===== src/rtl/cpu_nios_sysid_timeout_ctr.sv =====
// Waitrequest stall counter; expire flags the stall cycle that would reach TIMEOUT_CYCLES.
module cpu_nios_sysid_timeout_ctr #(
    parameter int unsigned TIMEOUT_CYCLES = 255
) (
    input  logic clock,
    input  logic reset,
    input  logic clear,
    input  logic count_en,
    output logic expire
);

    localparam int unsigned CW = $clog2(TIMEOUT_CYCLES + 1);

    logic [CW-1:0] count;

    assign expire = count_en && (count == CW'(TIMEOUT_CYCLES - 1));

    always_ff @(posedge clock or posedge reset) begin
        if (reset) begin
            count <= '0;
        end else if (clear) begin
            count <= '0;
        end else if (count_en && !expire) begin
            count <= count + 1'b1;
        end
    end

endmodule


===== config.mk =====
export PLATFORM = asap7
export DESIGN_NAME = cpu_nios_sysid_timeout_ctr
export DESIGN_NICKNAME = d
export VERILOG_FILES = /design/src/rtl/cpu_nios_sysid_timeout_ctr.sv
export SDC_FILE = /design/constraint.sdc
export NUM_CORES = 1
export LEC_CHECK = 0
export BUFFER_PORTS_ARGS = -buffer_cell BUFx2_ASAP7_75t_R
export CAP_MARGIN = 20
export CORE_AREA = 1.2 1.2 5.3 5.5
export CORNER = BC
export CTS_CLUSTER_DIAMETER = 50
export CTS_CLUSTER_SIZE = 16
export DETAILED_ROUTE_END_ITERATION = 8
export DIE_AREA = 0 0 6.5 6.7
export PLACE_DENSITY_LB_ADDON = 0.12
export REMOVE_ABC_BUFFERS = 1
export SLEW_MARGIN = 20
export SYNTH_ARGS = -nofsm -noshare
export SYNTH_HDL_FRONTEND = slang
export SYNTH_SLANG_ARGS = --single-unit

===== constraint.sdc =====
# times in ps, capacitances in fF
create_clock -name clock -period 200 [get_ports clock]
set_input_delay 30 -clock clock [delete_from_list [all_inputs] [get_ports clock]]
set_output_delay 30 -clock clock [all_outputs]
set_load 2 [all_outputs]

===== asap7_excerpts/config.mk =====
# From asap7/config.mk (excerpt)
# A value set with ?= is a default, which the design's own settings replace.
export DONT_USE_CELLS          = *x1p*_ASAP7* *xp*_ASAP7*
export DONT_USE_CELLS          += SDF* ICG*
export IO_PLACER_H             ?= M4
export IO_PLACER_V             ?= M5
export PLACE_DENSITY ?= 0.60
export MIN_ROUTING_LAYER       ?= M2
export MIN_CLK_ROUTING_LAYER   ?= M4
export MAX_ROUTING_LAYER       ?= M7

===== asap7_excerpts/tech.lef =====
# From asap7/lef/asap7_tech_1x_201209.lef (excerpt)
LAYER M1
  TYPE ROUTING ;
  DIRECTION VERTICAL ;
  PITCH 0.036 ;
  WIDTH 0.018 ;
END M1
LAYER M2
  TYPE ROUTING ;
  DIRECTION HORIZONTAL ;
  WIDTH 0.018 ;
  PITCH 0.045 0.036 ;
END M2
LAYER M3
  TYPE ROUTING ;
  DIRECTION VERTICAL ;
  PITCH 0.036 ;
  WIDTH 0.018 ;
END M3
LAYER M4
  TYPE ROUTING ;
  DIRECTION HORIZONTAL ;
  PITCH 0.048 ;
  WIDTH 0.024 ;
END M4
LAYER M5
  TYPE ROUTING ;
  DIRECTION VERTICAL ;
  PITCH 0.048 ;
  WIDTH 0.024 ;
END M5
LAYER M6
  TYPE ROUTING ;
  DIRECTION HORIZONTAL ;
  PITCH 0.064 ;
  WIDTH 0.032 ;
END M6
LAYER M7
  TYPE ROUTING ;
  DIRECTION VERTICAL ;
  PITCH 0.064 ;
  WIDTH 0.032 ;
  TYPE ROUTING ;
  DIRECTION VERTICAL ;
END M7
# From asap7/lef/asap7sc7p5t_28_R_1x_220121a.lef (excerpt)
SITE asap7sc7p5t
  CLASS CORE ;
  SIZE 0.054 BY 0.270 ;
END asap7sc7p5t

===== asap7_excerpts/setRC.tcl =====
# From asap7/setRC.tcl (excerpt)
# kohm/um and fF/um, for estimates until the routed wires are extracted.
set_layer_rc -layer M2 -resistance 4.62311E-02 -capacitance 1.84542E-01
set_layer_rc -layer M3 -resistance 3.63251E-02 -capacitance 1.53955E-01
set_layer_rc -layer M4 -resistance 2.03083E-02 -capacitance 1.89434E-01
set_layer_rc -layer M5 -resistance 1.93005E-02 -capacitance 1.71593E-01
set_layer_rc -layer M6 -resistance 1.18619E-02 -capacitance 1.76146E-01
set_layer_rc -layer M7 -resistance 1.25311E-02 -capacitance 1.47030E-01
set_wire_rc -signal -resistance 3.23151E-02 -capacitance 1.73323E-01
set_wire_rc -clock -resistance 5.13971E-02 -capacitance 1.44549E-01

===== asap7_excerpts/cells.lib =====
/* Excerpt of the cell library that the flow read, with its values unchanged. Cells: for some kinds
   of gate, the type with the most total area after synthesis of the first run. Some cells of the
   worst setup path after layout of the first run are included. Some of that path's arcs have their
   delay table, in full. All files have the units and conditions of the first. Everything else is
   left out. */
/* asap7/lib/NLDM/asap7sc7p5t_INVBUF_RVT_FF_nldm_220122.lib.gz */
library (asap7sc7p5t_INVBUF_RVT_FF_nldm_211120) {
  delay_model : table_lookup;
  capacitive_load_unit (1,ff);
  leakage_power_unit : "1pW";
  time_unit : "1ps";
  voltage_unit : "1V";
  nom_temperature : 0;
  nom_voltage : 0.77;
  operating_conditions (PVT_0P77V_0C) {
    process : 1;
    temperature : 0;
    voltage : 0.77;
  }
  lu_table_template (delay_template_7x7_x1) {
    variable_1 : input_net_transition;
    variable_2 : total_output_net_capacitance;
  }
  cell (BUFx2_ASAP7_75t_R) {
    area : 0.0729;
    pin (Y) {
      direction : output;
      function : "A";
      max_capacitance : 92.16;
      timing () {
        related_pin : "A";
        timing_sense : positive_unate;
        timing_type : combinational;
        cell_rise (delay_template_7x7_x1) {
          index_1 ("5, 10, 20, 40, 80, 160, 320");
          index_2 ("1.44, 2.88, 5.76, 11.52, 23.04, 46.08, 92.16");
          values ( \
            "12.833, 15.1458, 19.2469, 27.0069, 42.2618, 72.6543, 133.354", \
            "14.375, 16.6819, 20.7855, 28.5441, 43.7948, 74.1835, 134.892", \
            "17.1077, 19.4002, 23.4934, 31.2509, 46.5124, 76.8973, 137.61", \
            "20.8177, 23.184, 27.2907, 35.1222, 50.3904, 80.7705, 141.482", \
            "25.6039, 28.1015, 32.3042, 40.0777, 55.4388, 85.8452, 146.558", \
            "31.6728, 34.398, 38.8072, 46.5747, 61.8341, 92.0182, 152.527", \
            "38.4882, 41.6179, 46.4592, 54.3858, 69.8277, 100.137, 160.306" \
          );
        }
      }
    }
    pin (A) {
      direction : input;
      capacitance : 0.577042;
    }
  }
  cell (INVx1_ASAP7_75t_R) {
    area : 0.04374;
    pin (Y) {
      direction : output;
      function : "!A";
      max_capacitance : 46.08;
      timing () {
        related_pin : "A";
        timing_sense : negative_unate;
        timing_type : combinational;
        cell_rise (delay_template_7x7_x1) {
          index_1 ("5, 10, 20, 40, 80, 160, 320");
          index_2 ("0.72, 1.44, 2.88, 5.76, 11.52, 23.04, 46.08");
          values ( \
            "5.14806, 7.10554, 10.9386, 18.4988, 33.611, 63.8098, 124.057", \
            "6.61307, 8.77241, 12.5882, 20.1878, 35.2695, 65.3812, 125.717", \
            "8.68634, 11.5546, 16.0743, 23.6779, 38.7117, 68.7532, 129.057", \
            "11.5826, 15.3862, 21.4407, 30.6086, 45.8807, 76.0423, 136.01", \
            "15.5679, 20.7902, 28.861, 41.2033, 59.6935, 89.9615, 149.886", \
            "21.3729, 28.3053, 39.0587, 55.8996, 80.5968, 117.616, 178.899", \
            "30.1036, 39.2435, 53.6985, 75.924, 109.691, 159.007, 233.942" \
          );
        }
      }
    }
    pin (A) {
      direction : input;
      capacitance : 0.683716;
    }
  }
}
/* asap7/lib/NLDM/asap7sc7p5t_SIMPLE_RVT_FF_nldm_211120.lib.gz */
library (asap7sc7p5t_SIMPLE_RVT_FF_nldm_250407) {
  lu_table_template (delay_template_7x7) {
    variable_1 : input_net_transition;
    variable_2 : total_output_net_capacitance;
  }
  cell (AND3x1_ASAP7_75t_R) {
    area : 0.08748;
    cell_leakage_power : 64.4823;
    leakage_power () {
      value : 64.4823;
    }
    pin (Y) {
      direction : output;
      function : "(A * B * C)";
      max_capacitance : 46.08;
    }
    pin (A) {
      direction : input;
      capacitance : 0.653322;
    }
    pin (B) {
      direction : input;
      capacitance : 0.612447;
    }
    pin (C) {
      direction : input;
      capacitance : 0.645417;
    }
  }
  cell (NAND2x1_ASAP7_75t_R) {
    area : 0.08748;
    cell_leakage_power : 73.0228;
    leakage_power () {
      value : 73.0228;
    }
    pin (Y) {
      direction : output;
      function : "(!A) + (!B)";
      max_capacitance : 46.08;
    }
    pin (A) {
      direction : input;
      capacitance : 1.07898;
    }
    pin (B) {
      direction : input;
      capacitance : 1.08055;
    }
  }
  cell (OR4x1_ASAP7_75t_R) {
    area : 0.10206;
    cell_leakage_power : 68.2901;
    leakage_power () {
      value : 68.2901;
    }
    pin (Y) {
      direction : output;
      function : "(A) + (B) + (C) + (D)";
      max_capacitance : 46.08;
      timing () {
        related_pin : "C";
        timing_sense : positive_unate;
        timing_type : combinational;
        cell_fall (delay_template_7x7) {
          index_1 ("5, 10, 20, 40, 80, 160, 320");
          index_2 ("0.72, 1.44, 2.88, 5.76, 11.52, 23.04, 46.08");
          values ( \
            "25.011, 27.8934, 32.5978, 40.5182, 54.6336, 81.568, 134.871", \
            "25.9044, 28.7735, 33.4832, 41.4054, 55.5268, 82.4623, 135.765", \
            "27.6714, 30.5369, 35.2469, 43.1719, 57.2928, 84.2386, 137.544", \
            "30.6466, 33.6204, 38.3894, 46.3987, 60.5524, 87.5018, 140.802", \
            "35.292, 38.3431, 43.2666, 51.441, 65.8672, 92.9728, 146.29", \
            "43.4682, 46.7068, 51.8352, 60.2463, 74.8031, 102.075, 155.58", \
            "58.0273, 61.5575, 67.1063, 75.9418, 90.8791, 118.162, 171.656" \
          );
        }
      }
    }
    pin (A) {
      direction : input;
      capacitance : 0.65693;
    }
    pin (B) {
      direction : input;
      capacitance : 0.613645;
    }
    pin (C) {
      direction : input;
      capacitance : 0.612334;
    }
    pin (D) {
      direction : input;
      capacitance : 0.630443;
    }
  }
  cell (XOR2x2_ASAP7_75t_R) {
    area : 0.16038;
    cell_leakage_power : 157.72;
    leakage_power () {
      value : 157.72;
    }
    pin (Y) {
      direction : output;
      function : "(A * !B) + (!A * B)";
      max_capacitance : 92.16;
    }
    pin (A) {
      direction : input;
      capacitance : 0.995826;
    }
    pin (B) {
      direction : input;
      capacitance : 1.08174;
    }
  }
}
/* asap7/lib/NLDM/asap7sc7p5t_SEQ_RVT_FF_nldm_220123.lib */
library (asap7sc7p5t_SEQ_RVT_FF_nldm_220123) {
  cell (DFFASRHQNx1_ASAP7_75t_R) {
    area : 0.37908;
    leakage_power () {
      value : 190.671;
    }
    pin (QN) {
      direction : output;
      function : "IQN";
      max_capacitance : 46.08;
    }
    pin (CLK) {
      direction : input;
      capacitance : 0.503152;
    }
    pin (D) {
      direction : input;
      capacitance : 0.623429;
    }
    pin (RESETN) {
      direction : input;
      capacitance : 0.802909;
    }
    pin (SETN) {
      direction : input;
      capacitance : 1.16446;
    }
    ff (IQN,IQNN) {
      clear : "!SETN";
      clocked_on : "CLK";
      next_state : "!D";
      preset : "!RESETN";
    }
  }
}

**Word level (Yosys, flattened, before mapping)**

Index checks and enable logic that the tools add are counted.

- Equality and inequality tests: 1
- $add $sub $neg: 1
- Mux-type cells: 2
- Reductions and logical operators: 4

Operators by type and width:

| kind | count |
|---|---|
| $mux 8 | 2 |
| $add 8x1->8 const B | 1 |
| $eq 8x8->1 const B | 1 |
| $logic_and 1x1->1 | 2 |
| $reduce_bool 2->1 | 1 |
| $logic_not 1->1 | 1 |

- Input port bits: 4
- Logic and storage cells: 9
- Bits in registers: 8
- Output and inout port bits: 1

**Depth between registers and ports, before layout**

Gate-level depths: netlist of the first run.

- Depth after elaboration: 6
- Depth in mapped cells: 4
- Gate-level depth less buffers: 4

**Worst setup path before layout of the first run**

Ideal clock, no wire load.

- Path kind: flip-flop to flip-flop
- Start point: register count[2]
- End point: register count[6]
- Arrival time: 154.2 ps
- Setup time: 14.7 ps
- Buffers on the path: 0
- Path slack: 31.1 ps
- Clock period less this slack: 168.9 ps
- Data required time: 185.3 ps
- Stages on the path, launching flop included: 5
- Cells stage by stage: DFFASRHQNx1 -> OR4x1 -> OR4x1 -> XOR2x2 -> AND2x2

- Word-level cells in the longest chain between the ends: 5
- Elaborated cells on any way between the ends: 8
- Those cells by class: 1 x add/sub; 1 x eq/ne; 2 x mux; 4 x reduce/logical

Ends and longest elaborated chain:

| what | line | text |
|---|---|---|
| start: declaration | 14 | `logic [CW-1:0] count;` |
| start signal: assignment | 24 | `count <= count + 1'b1;` |
| parallel branches: the longest is 5 deep, another holds $add 8x1->8 | - |  |

Parallel ways; which one is timed is not known. The select of a mux whose other input is x is not followed.
A chain may end at the register's enable or synchronous reset.

**Final worst setup path of the first run**

- Start point: register count[3]
- End point: output port expire

- Word-level cells in the longest chain between the ends: 2

Ends and longest elaborated chain:

| what | line | text |
|---|---|---|
| $eq 8x8->1 | 16 | `assign expire = count_en && (count == CW'(TIMEOUT_CYCLES - 1));` |
| $logic_and 1x1->1 | 16 |  |
| end: declaration | 9 | `output logic expire` |

No other way between the ends.

**The excerpt's cells in the synthesized netlist of the first run**

Instances and area:

| cell | count | area of all instances (µm²) |
|---|---|---|
| DFFASRHQNx1 | 8 | 3.033 |
| XOR2x2 | 3 | 0.481 |
| AND3x1 | 4 | 0.350 |
| OR4x1 | 3 | 0.306 |
| NAND2x1 | 3 | 0.262 |
| INVx1 | 5 | 0.219 |
| types not in the excerpt (9) | 14 | 1.341 |
| total | 40 | 5.992 |

**Slew, load and delay along the final worst setup path of the first run**

Loads are pin plus wire capacitance. Wire resistance can move a delay away from a plain table lookup.

- Path kind: flip-flop to output port
- Clock arrival at the launching flip-flop: 27.3 ps

Arc by arc:

| cell | pins | edges | wire delay to the input (ps) | input slew (ps) | fanout | load (fF) | cell delay (ps) |
|---|---|---|---|---|---|---|---|
| DFFASRHQNx1 | CLK->QN | rise->fall | 0.0 | 10.8 | 2 | 1.79 | 43.6 |
| OR4x1 | C->Y | fall->fall | 0.3 | 21.4 | 4 | 2.88 | 35.3 |
| OR5x1 | E->Y | fall->fall | 0.2 | 21.3 | 1 | 0.78 | 34.2 |
| INVx1 | A->Y | fall->rise | 0.1 | 11.5 | 1 | 0.65 | 6.7 |
| BUFx2 | A->Y | rise->rise | 0.0 | 7.4 | 1 | 2.19 | 14.7 |

- Arrival time: 162.7 ps
- Data required time: 170.0 ps
- Path slack: 7.3 ps

==> summary.md, run 1 <==
| Metric | Value |
|---|---|
| Status | `finished, final reports clean` |
| Sequential fraction of the synthesis area | `between 50% and 60%` |
| PwrDens | `around 11000 nW/µm²` |
| Main area contributors after synthesis | `DFFASRHQNx1 (51%), XOR2x2 (8.0%), AND3x1 (5.8%), OR4x1 (5.1%), AND2x2 (4.4%)` |
| RR Endpoint | `count[6]` |
| Top reg by flops | `count` |
| Drt wl/cell | `between 1 and 1.5 µm` |
| Detailed Route WL | `between 100 and 150 µm` |
| Proportion of layout cells with a drive suffix above 1 | `35.59%` |
| Max FFs per register | `8` |
| DRC violations left | `0` |
| Cells after Synth | `40` |
| Adder-Cell Fraction of Synth Area | `0%` |
| Initial core utilization | `~37%` |
| Async S/R FF share, synth | `100.0%` |
| Crit. End Element | `output port` |
| Avg Cell Area, Syn | `about 0.15 µm²` |
| Crit path cell chain | `OR4x1 -> OR5x1 -> INVx1 -> BUFx2` |
| Cts bufs inserted | `3` |
| Max Clock Freq | `around 5200 MHz` |
| Rows | `15` |
| Startpoint class of the critical path | `flip-flop` |
| Largest area contributor in the netlist | `DFFASRHQNx1` |
| R2R depth | `5` |
| Most common cell in the netlist | `DFFASRHQNx1` |
| Resized Gates After CTS | `0` |
| Root buffer cell | `BUFx2` |
| Slowest cell on crit path | `DFFASRHQNx1` |
| Simple-Gate Fraction of Synth Area | `between 20% and 30%` |
| Slew @ Worst Pin | `roughly 50 ps` |
| Die W | `approximately 6.5 µm` |
| Post-DRT Antenna Nets | `0` |
| All-layer global routing usage | `under 10%` |
| DP HPWL | `between 70 and 80 µm` |
| Max incr delay on CP | `approximately 44 ps` |
| Max cap viols | `0` |
| Synth top area share | `50.61%` |
| Max Slew Vio Count | `0` |
| Worst Setup SP | `count[3]` |
| Clk_skew | `between 1 and 1.5 ps` |
| Critical path class | `flip-flop to output port` |
| Synth unique cells | `15` |
| Core area | `16.40 µm²` |
| Area post-placement | `roughly 7.5 µm²` |
| Static leakage | `approximately 0.0038 µW` |
| M2 wire length | `about 40 µm` |
| Worst Hold Class | `primary input to async pin` |
| Vias | `~430` |
| Reg clk slew, reported paths | `roughly 11 ps` |
| Number of global-route vias before repair | `about 440` |
| FF+latch area | `around 3 µm²` |
| Worst reg2reg startpoint | `count[3]` |
| Reg2Reg Setup Slack | `20 ps` |
| First-pass GRT wire length | `between 150 and 200 µm` |
| Final hold vios | `0` |
| Ys Warns | `1` |
| Area of the die | `between 40 and 50 µm²` |
| Fin area | `8.121 µm²` |
| Via density | `4.787` |
| Largest family of logic cells by synthesized area | `simple AND/OR/NAND/NOR gates` |
| Worst-path fanout max | `4` |
| Final core occ | `about half` |
| Die Y | `between 6 and 7 µm` |
| M4 routed WL | `about 6 µm` |
| Complex-gate fraction of the synthesized area | `between 7 and 8%` |
| Synth cell count leaders | `DFFASRHQNx1 (8), INVx1 (5), AND3x1 (4)` |
| Flops & latches, synth | `8` |
| Final setup violation count | `0` |
| Max_slew headroom | `84.70%` |
| Unrepaired setup endpoints after global routing | `no` |
| Total clock sinks | `8` |
| Minimum clock period | `between 150 and 200 ps` |
| Largest regs | `count (8)` |
| Predominant post-synthesis flop cell | `DFFASRHQNx1` |
| Grt total ovfl | `0` |
| TritonCTS clock tree | `done` |
| TNS Setup | `0 ps` |
| Hold Slack | `~12 ps` |
| 1st-iter DRT viols | `6` |
| Crit share post-route | `96.37%` |
| Layout net count | `65` |
| IO Port Bufs | `4` |
| Clock Path Buffers | `2` |
| H-tree Lvls | `1` |
| Final Wtd Congestion | `approximately 0.47` |
| Footprint of the multi-input gates | `approximately 2.7 µm²` |
| Filler cells | `89` |
| XOR/XNOR Fraction of Synth Area | `8.029%` |
| Max VDD drop | `1545 µV` |
| Worst EP arrival | `around 160 ps` |
| WL M3 | `roughly 49 µm` |
| I/O pin count | `5` |
| Worst-Skew Late Latency | `about 28 ps` |
| First drt pass iteration count | `2` |
| CP required | `between 150 and 200 ps` |
| Antenna cells | `0` |
| Post-synthesis cell area | `5.992 µm²` |
| Synthesis-to-finish area growth | `35.53%` |
| Largest net degree at the start of global routing | `9` |
power by group:
| group | internal (µW) | total, µW | switching [µW] |
|---|---|---|---|
| clock network | 20.1 | 40.1 | 20.0 |
| logic | 4.07 | 11.0 | 6.93 |
| registers | 35.8 | 37.3 | 1.44 |
| total | 60.0 | 88.4 | 28.4 |
critical path, delay by kind of cell, from the launching register on:
kind	cells	cell delay [ps]
and+or+nand+nor	2	70
buffers and inverters	2	21
DFF	1	44
per-stage QoR:
| step | power [µW] | std cells | setup WS [ps] |
|---|---|---|---|
| 6_report | 88.37 | 89 | 7.257 |
| 5_1_grt | 91.85 | 89 | 1.812 |
| 4_1_cts | 88.78 | 88 | 4.906 |
| 3_5_place_dp | 48.05 | 81 | 26.36 |
| 3_3_place_gp | 47.91 | 81 | 27.52 |
| 2_1_floorplan | 45.44 | 47 | 31.10 |
kinds of logic (layout without fill, tap and decap cells):
group,after synthesis,count (layout)
compound gates,4,4
xor+xnor,3,3
buf+inv,5,17
flops,8,8
other cells,1,8
simple gates,19,19
layer usage:
layer | GRT usage, % | vias to the layer above | part of all wire [%]
M1 | - | 167 | -
M2 | 6.471 | 235 | 40
M3 | 6.936 | 17 | 49
M4 | 1.358 | 7 | 5.9
M5 | 2.366 | 0 | 5.0
M6 | 0 | 0 | 0
M7 | 0 | - | 0
how the worst max path moves through the flow:
stage,endpoint,cells past startpoint,slack (ps)
after detailed placement,count[6],4,26
after global routing,expire,4,2
final,expire,4,7
after CTS,expire,4,5
after floorplan,count[6],4,31
after global placement,count[6],4,28
cells in the final DEF (no fill, tap or decap):
cell         synthesis  layout
DFFASRHQNx1          8       8
TIEHIx1              1       8
BUFx2                0       7
INVx1                5       5
BUFx3                0       5
AND3x1               4       4
NAND2x1              3       3
XOR2x2               3       3
AND2x2               3       3
OR4x1                3       3
OR3x1                2       2
OR5x1                2       2
OAI21x1              2       2
OR2x2                1       1
OA211x2              1       1
NOR2x1               1       1
OA21x2               1       1
repair_timing:
action	4_1_cts	5_1_grt
setup buffers	4	1
pin swaps	1	1
endpoints found under the setup margin	1	1
hold buffers	0	0
area by class of cell:
type | instances | area share [%]
sequential | 8 | 37.34
multi-input combinational | 26 | 33.21
tap | 30 | 10.77
timing repair buffer | 9 | 8.977
tie | 8 | 4.309
clock buffer | 3 | 2.693
inverter | 5 | 2.693
(Power assumes the default switching activity.)
==> inputs of run 2 (changes only) <==
==> constraint.sdc (replaced) <==
# times in ps, capacitances in fF
create_clock -name clock -period 250 [get_ports clock]
set_input_delay 37.5 -clock clock [delete_from_list [all_inputs] [get_ports clock]]
set_output_delay 37.5 -clock clock [all_outputs]
set_load 2 [all_outputs]
==> summary.md, run 2 (synthesis gave the netlist of run 1 again) <==
| Metric | Value |
|---|---|
| Clk network pwr share | `a little under half` |
| Postcts setup bufs | `0` |
| Logic pwr share | `10.9%` |
| H-tree Lvls | `1` |
| Hold_buf cts | `0` |
| Minimum clock period | `approximately 210 ps` |
| Final Worst Setup Slack | `roughly 38 ps` |
| Grt total ovfl | `0` |
| Clk_skew | `1.337 ps` |
| Critical path class | `flip-flop to output port` |
| Final Wtd Congestion | `about 0.46` |
| First drt pass iteration count | `2` |
| Final non-filler cell total | `84` |
| Worst-path fanout max | `5` |
| DRC violations left | `0` |
| Footprint of the multi-input gates | `2.697 µm²` |
| Total clock sinks | `8` |
| Slew @ Worst Pin | `between 40 and 50 ps` |
| Reg2Reg Setup Slack | `about 74 ps` |
| Worst Hold Class | `primary input to async pin` |
| Worst reg2reg startpoint | `count[2]` |
| TritonCTS clock tree | `done` |
| Sw power | `approximately 23 µW` |
| Post-DRT Antenna Nets | `0` |
| Via density | `4.690` |
| DP HPWL | `between 70 and 80 µm` |
| Reg clk slew, reported paths | `12 ps` |
| PwrDens | `between 9000 and 10000 nW/µm²` |
| Largest regs | `count (8)` |
| 1st-iter DRT viols | `3` |
| Startpoint class of the critical path | `flip-flop` |
| Top reg by flops | `count` |
| Layout net count | `60` |
| Area of the die | `43.55 µm²` |
| Max FFs per register | `8` |
| Status | `finished, final reports clean` |
| CP required | `213 ps` |
| Static leakage | `about 0.003 µW` |
| Share of power burned in registers | `about 43%` |
| Synthesis-to-finish area growth | `28.23%` |
| Largest net degree at the start of global routing | `9` |
| Drt wl/cell | `around 1.1 µm` |
| Area post-placement | `between 7 and 8 µm²` |
| Vias | `394` |
| Final setup violation count | `0` |
| Crit path to | `expire` |
| Fin area | `roughly 7.7 µm²` |
| Final hold vios | `0` |
| RR Endpoint | `count[6]` |
| Rows | `15` |
| Resized Gates After CTS | `0` |
| Antenna cells | `0` |
| First-pass GRT wire length | `approximately 160 µm` |
| Worst Setup SP | `count[2]` |
| Worst slack, placed | `a little under 70 ps` |
| Max_slew headroom | `a little over four fifths` |
| Root buffer cell | `BUFx2` |
| Filler cells | `a little under 90` |
| Core area | `around 16 µm²` |
| Die Y | `between 6 and 7 µm` |
| Proportion of layout cells with a drive suffix above 1 | `approximately 30%` |
| Crit. End Element | `output port` |
| Max Clock Freq | `4715 MHz` |
| All-layer global routing usage | `under 10%` |
| Switching part of the total | `32.85%` |
| Internal power | `~47 µW` |
| Crit share post-route | `84.83%` |
| Max VDD drop | `~1400 µV` |
| Die W | `6.500 µm` |
| FF+latch area | `between 3 and 4 µm²` |
| I/O pin count | `5` |
| Initial core utilization | `between 30% and 40%` |
| TNS Setup | `0 ps` |
| IO Port Bufs | `4` |
| Detailed Route WL | `96 µm` |
| Worst-Skew Late Latency | `28 ps` |
| Max Slew Vio Count | `0` |
| Max cap viols | `0` |
| Worst EP arrival | `approximately 170 ps` |
| Cts bufs inserted | `3` |
| Number of global-route vias before repair | `between 300 and 400` |
| Clock Path Buffers | `2` |
| Unrepaired setup endpoints after global routing | `no` |
| Cells after DPL | `81` |
| R2R depth | `4` |
| Most frequent cells in the layout | `DFFASRHQNx1 (8), TIEHIx1 (8), BUFx2 (7)` |
run 2: cell types whose count changed in the layout (fill, tap and decap cells not counted):
cell	before	now
BUFx3	5	0
run 2: final cells by class:
cell class | count | share of cell area [%]
clock buffers | 3 | 2.846
inverters | 5 | 2.846
multi-input cells | 26 | 35.10
flip-flops and latches | 8 | 39.47
well taps | 30 | 11.39
tie cells | 8 | 4.554
repair buffers | 4 | 3.795
run 2: layer usage:
metal / share of wire [%] / wire (µm) / track usage [%]
M7: 0 / 0 / 0
M6: 0 / 0 / 0
M4: 7.3 / 7 / 1.746
M3: 50 / 48 / 5.945
M2: 36 / 35 / 5.877
M5: 5.2 / 5 / 2.572
run 2: metrics by stage:
stage               hold slack [ps]  total power (µW)  util, %
floorplan                     34.77             36.35        -
global placement              47.10             38.36    45.51
detailed placement            47.81             38.51    45.51
CTS                           18.85             71.61    46.84
global route                  18.44             74.61    46.84
finish                        18.54             70.67    46.84
run 2: how the worst min path moves through the flow:
stage | start | to | slack, ps | depth (start not counted)
CTS | reset | count[0] | 19 | 2
global route | reset | count[7] | 18 | 2
detailed placement | reset | count[0] | 48 | 2
floorplan | reset | count[0] | 35 | 1
finish | reset | count[0] | 19 | 2
global placement | reset | count[7] | 47 | 2
run 2: power groups by stage:
stage,Sequential (µW),Clock (µW),Combinational [µW]
final,30.2,32.8,7.70
after global routing,30.2,36.1,8.29
after CTS,30.1,33.7,7.74
after detailed placement,30.8,0,7.72
after global placement,30.7,0,7.62
after floorplan,30.6,0,5.78
run 2: worst max-delay path: stages (launching register included):
cell,delay (ps)
DFFASRHQNx1,51
OR4x1,39
OR5x1,35
INVx1,7
BUFx2,15
==> inputs of run 3 (changes only) <==
==> constraint.sdc (replaced) <==
# times in ps, capacitances in fF
create_clock -name clock -period 190 [get_ports clock]
set_input_delay 28.5 -clock clock [delete_from_list [all_inputs] [get_ports clock]]
set_output_delay 28.5 -clock clock [all_outputs]
set_load 2 [all_outputs]
==> summary.md, run 3 (synthesis gave the netlist of run 1 again) <==
| Metric | Value |
|---|---|
| Core area | `around 16 µm²` |
| Top reg by flops | `count` |
| WL M3 | `57 µm` |
| First-pass GRT wire length | `about 170 µm` |
| Max cap viols | `0` |
| Crit share post-route | `a little over nine tenths` |
| M4 routed WL | `around 7 µm` |
| Reg2Reg Setup Slack | `about 15 ps` |
| Worst reg2reg startpoint | `count[2]` |
| Max_slew headroom | `~84%` |
| Max incr delay on CP | `around 44 ps` |
| Final core occ | `roughly 50%` |
| Area of the die | `43.55 µm²` |
| Most frequent cells in the layout | `DFFASRHQNx1 (8), TIEHIx1 (8), BUFx2 (6), BUFx3 (6), INVx1 (5)` |
| Rows | `15` |
| Delay-heaviest family, CP | `simple AND/OR/NAND/NOR gates` |
| Worst EP arrival | `around 160 ps` |
| Max Clock Freq | `about 5400 MHz` |
| Worst-path fanout max | `2` |
| Max Slew Vio Count | `0` |
| Hold_buf cts | `0` |
| Worst-Skew Late Latency | `~28 ps` |
| Crit. End Element | `output port` |
| Hold Slack | `about 10 ps` |
| Slew @ Worst Pin | `~50 ps` |
| All-layer global routing usage | `about 3.5%` |
| Fin area | `between 8 and 9 µm²` |
| Worst Hold Class | `primary input to async pin` |
| TritonCTS clock tree | `done` |
| I/O pin count | `5` |
| Clk_skew | `1.185 ps` |
| Critical path class | `flip-flop to output port` |
| CP required | `162 ps` |
| Layout net count | `65` |
| Grt total ovfl | `0` |
| Vias | `434` |
| DP HPWL | `about 84 µm` |
| Final Wtd Congestion | `around 0.46` |
| RR Endpoint | `count[6]` |
| Final setup violation count | `0` |
| Synthesis-to-finish area growth | `35.78%` |
| Slowest cell on crit path | `DFFASRHQNx1` |
| Clock Path Buffers | `2` |
| Proportion of layout cells with a drive suffix above 1 | `approximately 36%` |
| M4 Use GR | `under 10%` |
| First drt pass iteration count | `1` |
| Static leakage | `0.003850 µW` |
| Worst Path Buf+Inv | `2` |
| Minimum clock period | `184.5 ps` |
| Startpoint class of the critical path | `flip-flop` |
| Crit path cell chain | `OR4x1 -> OR5x1 -> INVx1 -> BUFx3` |
| Status | `finished, final reports clean` |
| PwrDens | `approximately 12000 nW/µm²` |
| Die Y | `~6.7 µm` |
| Reg clk slew, reported paths | `11 ps` |
| Cts bufs inserted | `3` |
| Final hold vios | `0` |
| Final Worst Setup Slack | `approximately 5.5 ps` |
| GRT M3 Usage | `7.622%` |
| Worst slack, placed | `just under 20 ps` |
| GRT Max-Usage Layer | `M3` |
| Root buffer cell | `BUFx2` |
| Post-DRT Antenna Nets | `0` |
| Die W | `6.500 µm` |
| Unrepaired setup endpoints after global routing | `no` |
| Antenna cells | `0` |
| TNS Setup | `0 ps` |
| Drt wl/cell | `~1.2 µm` |
| Max FFs per register | `8` |
| Number of global-route vias before repair | `about 430` |
| Largest net degree at the start of global routing | `9` |
| Via density | `4.876` |
| Max VDD drop | `2084 µV` |
| Area post-placement | `between 7 and 8 µm²` |
| M2 wire length | `about 40 µm` |
| Filler cells | `86` |
| R2R depth | `5` |
| IO Port Bufs | `4` |
| Grt M2 use | `5.536%` |
| 1st-iter DRT viols | `0` |
| H-tree Lvls | `1` |
| Largest regs | `count (8)` |
| Initial core utilization | `between 30% and 40%` |
| Detailed Route WL | `between 100 and 150 µm` |
| DRC violations left | `0` |
| Total clock sinks | `8` |
## run 3: changes by cell type in the layout (fill, tap and decap cells not counted)
| cell | before | now |
|---|---|---|
| BUFx2 | 7 | 6 |
| BUFx3 | 0 | 6 |
## run 3: how the worst max path moves through the flow
stage               end      from  slack [ps]  depth (start not counted)
6_report         expire  count[2]           6                          4
5_1_grt          expire  count[2]         0.5                          4
4_1_cts          expire  count[1]           3                          4
3_5_place_dp   count[6]  count[3]          20                          4
2_1_floorplan  count[6]  count[2]          21                          4
3_3_place_gp   count[6]  count[3]          21                          4
## run 3: metrics by stage
stage / power [µW] / std cells
6_report: 93.74 / 89
5_1_grt: 97.83 / 89
4_1_cts: 94.00 / 89
3_5_place_dp: 51.74 / 84
3_3_place_gp: 51.53 / 84
2_1_floorplan: 47.83 / 47
## run 3: final cells by class
| cell class | instances | area, µm² | share of cell area (%) |
|---|---|---|---|
| repair buffers | 9 | 0.7436 | 9.140 |
| clock buffers | 3 | 0.2187 | 2.688 |
| flip-flops and latches | 8 | 3.033 | 37.28 |
| well taps | 30 | 0.8748 | 10.75 |
| multi-input cells | 26 | 2.697 | 33.15 |
| inverters | 5 | 0.2187 | 2.688 |
| tie cells | 8 | 0.3499 | 4.301 |
## run 3: repair_timing
action	4_1_cts	5_1_grt
resized for setup	0	1
pin swaps	1	1
endpoints found under the setup margin	1	1
setup buffers	2	0
endpoints found under the hold margin	0	0
## run 3: report_power, final
part / leakage [µW] / switching, µW / internal, µW / total, µW
Clock: 0.000130 / 21.6 / 21.1 / 42.7
Sequential: 0.000809 / 1.66 / 37.7 / 39.4
Combinational: 0.00291 / 7.39 / 4.28 / 11.7
## run 3: layer usage
metal | vias to the layer above | share of wire, %
M1 | 167 | -
M2 | 244 | 37
M3 | 17 | 52
M4 | 6 | 6.4
M5 | 0 | 3.7
M6 | 0 | 0
M7 | - | 0
## run 3: worst reg2reg max path: cells and delay by family, from the launching register on
kind                      cells  stage delay [ps]
xor gates and xnor gates      1               26
buffers and inverters         1               17
DFF                           1               44
and+or+nand+nor               3               75
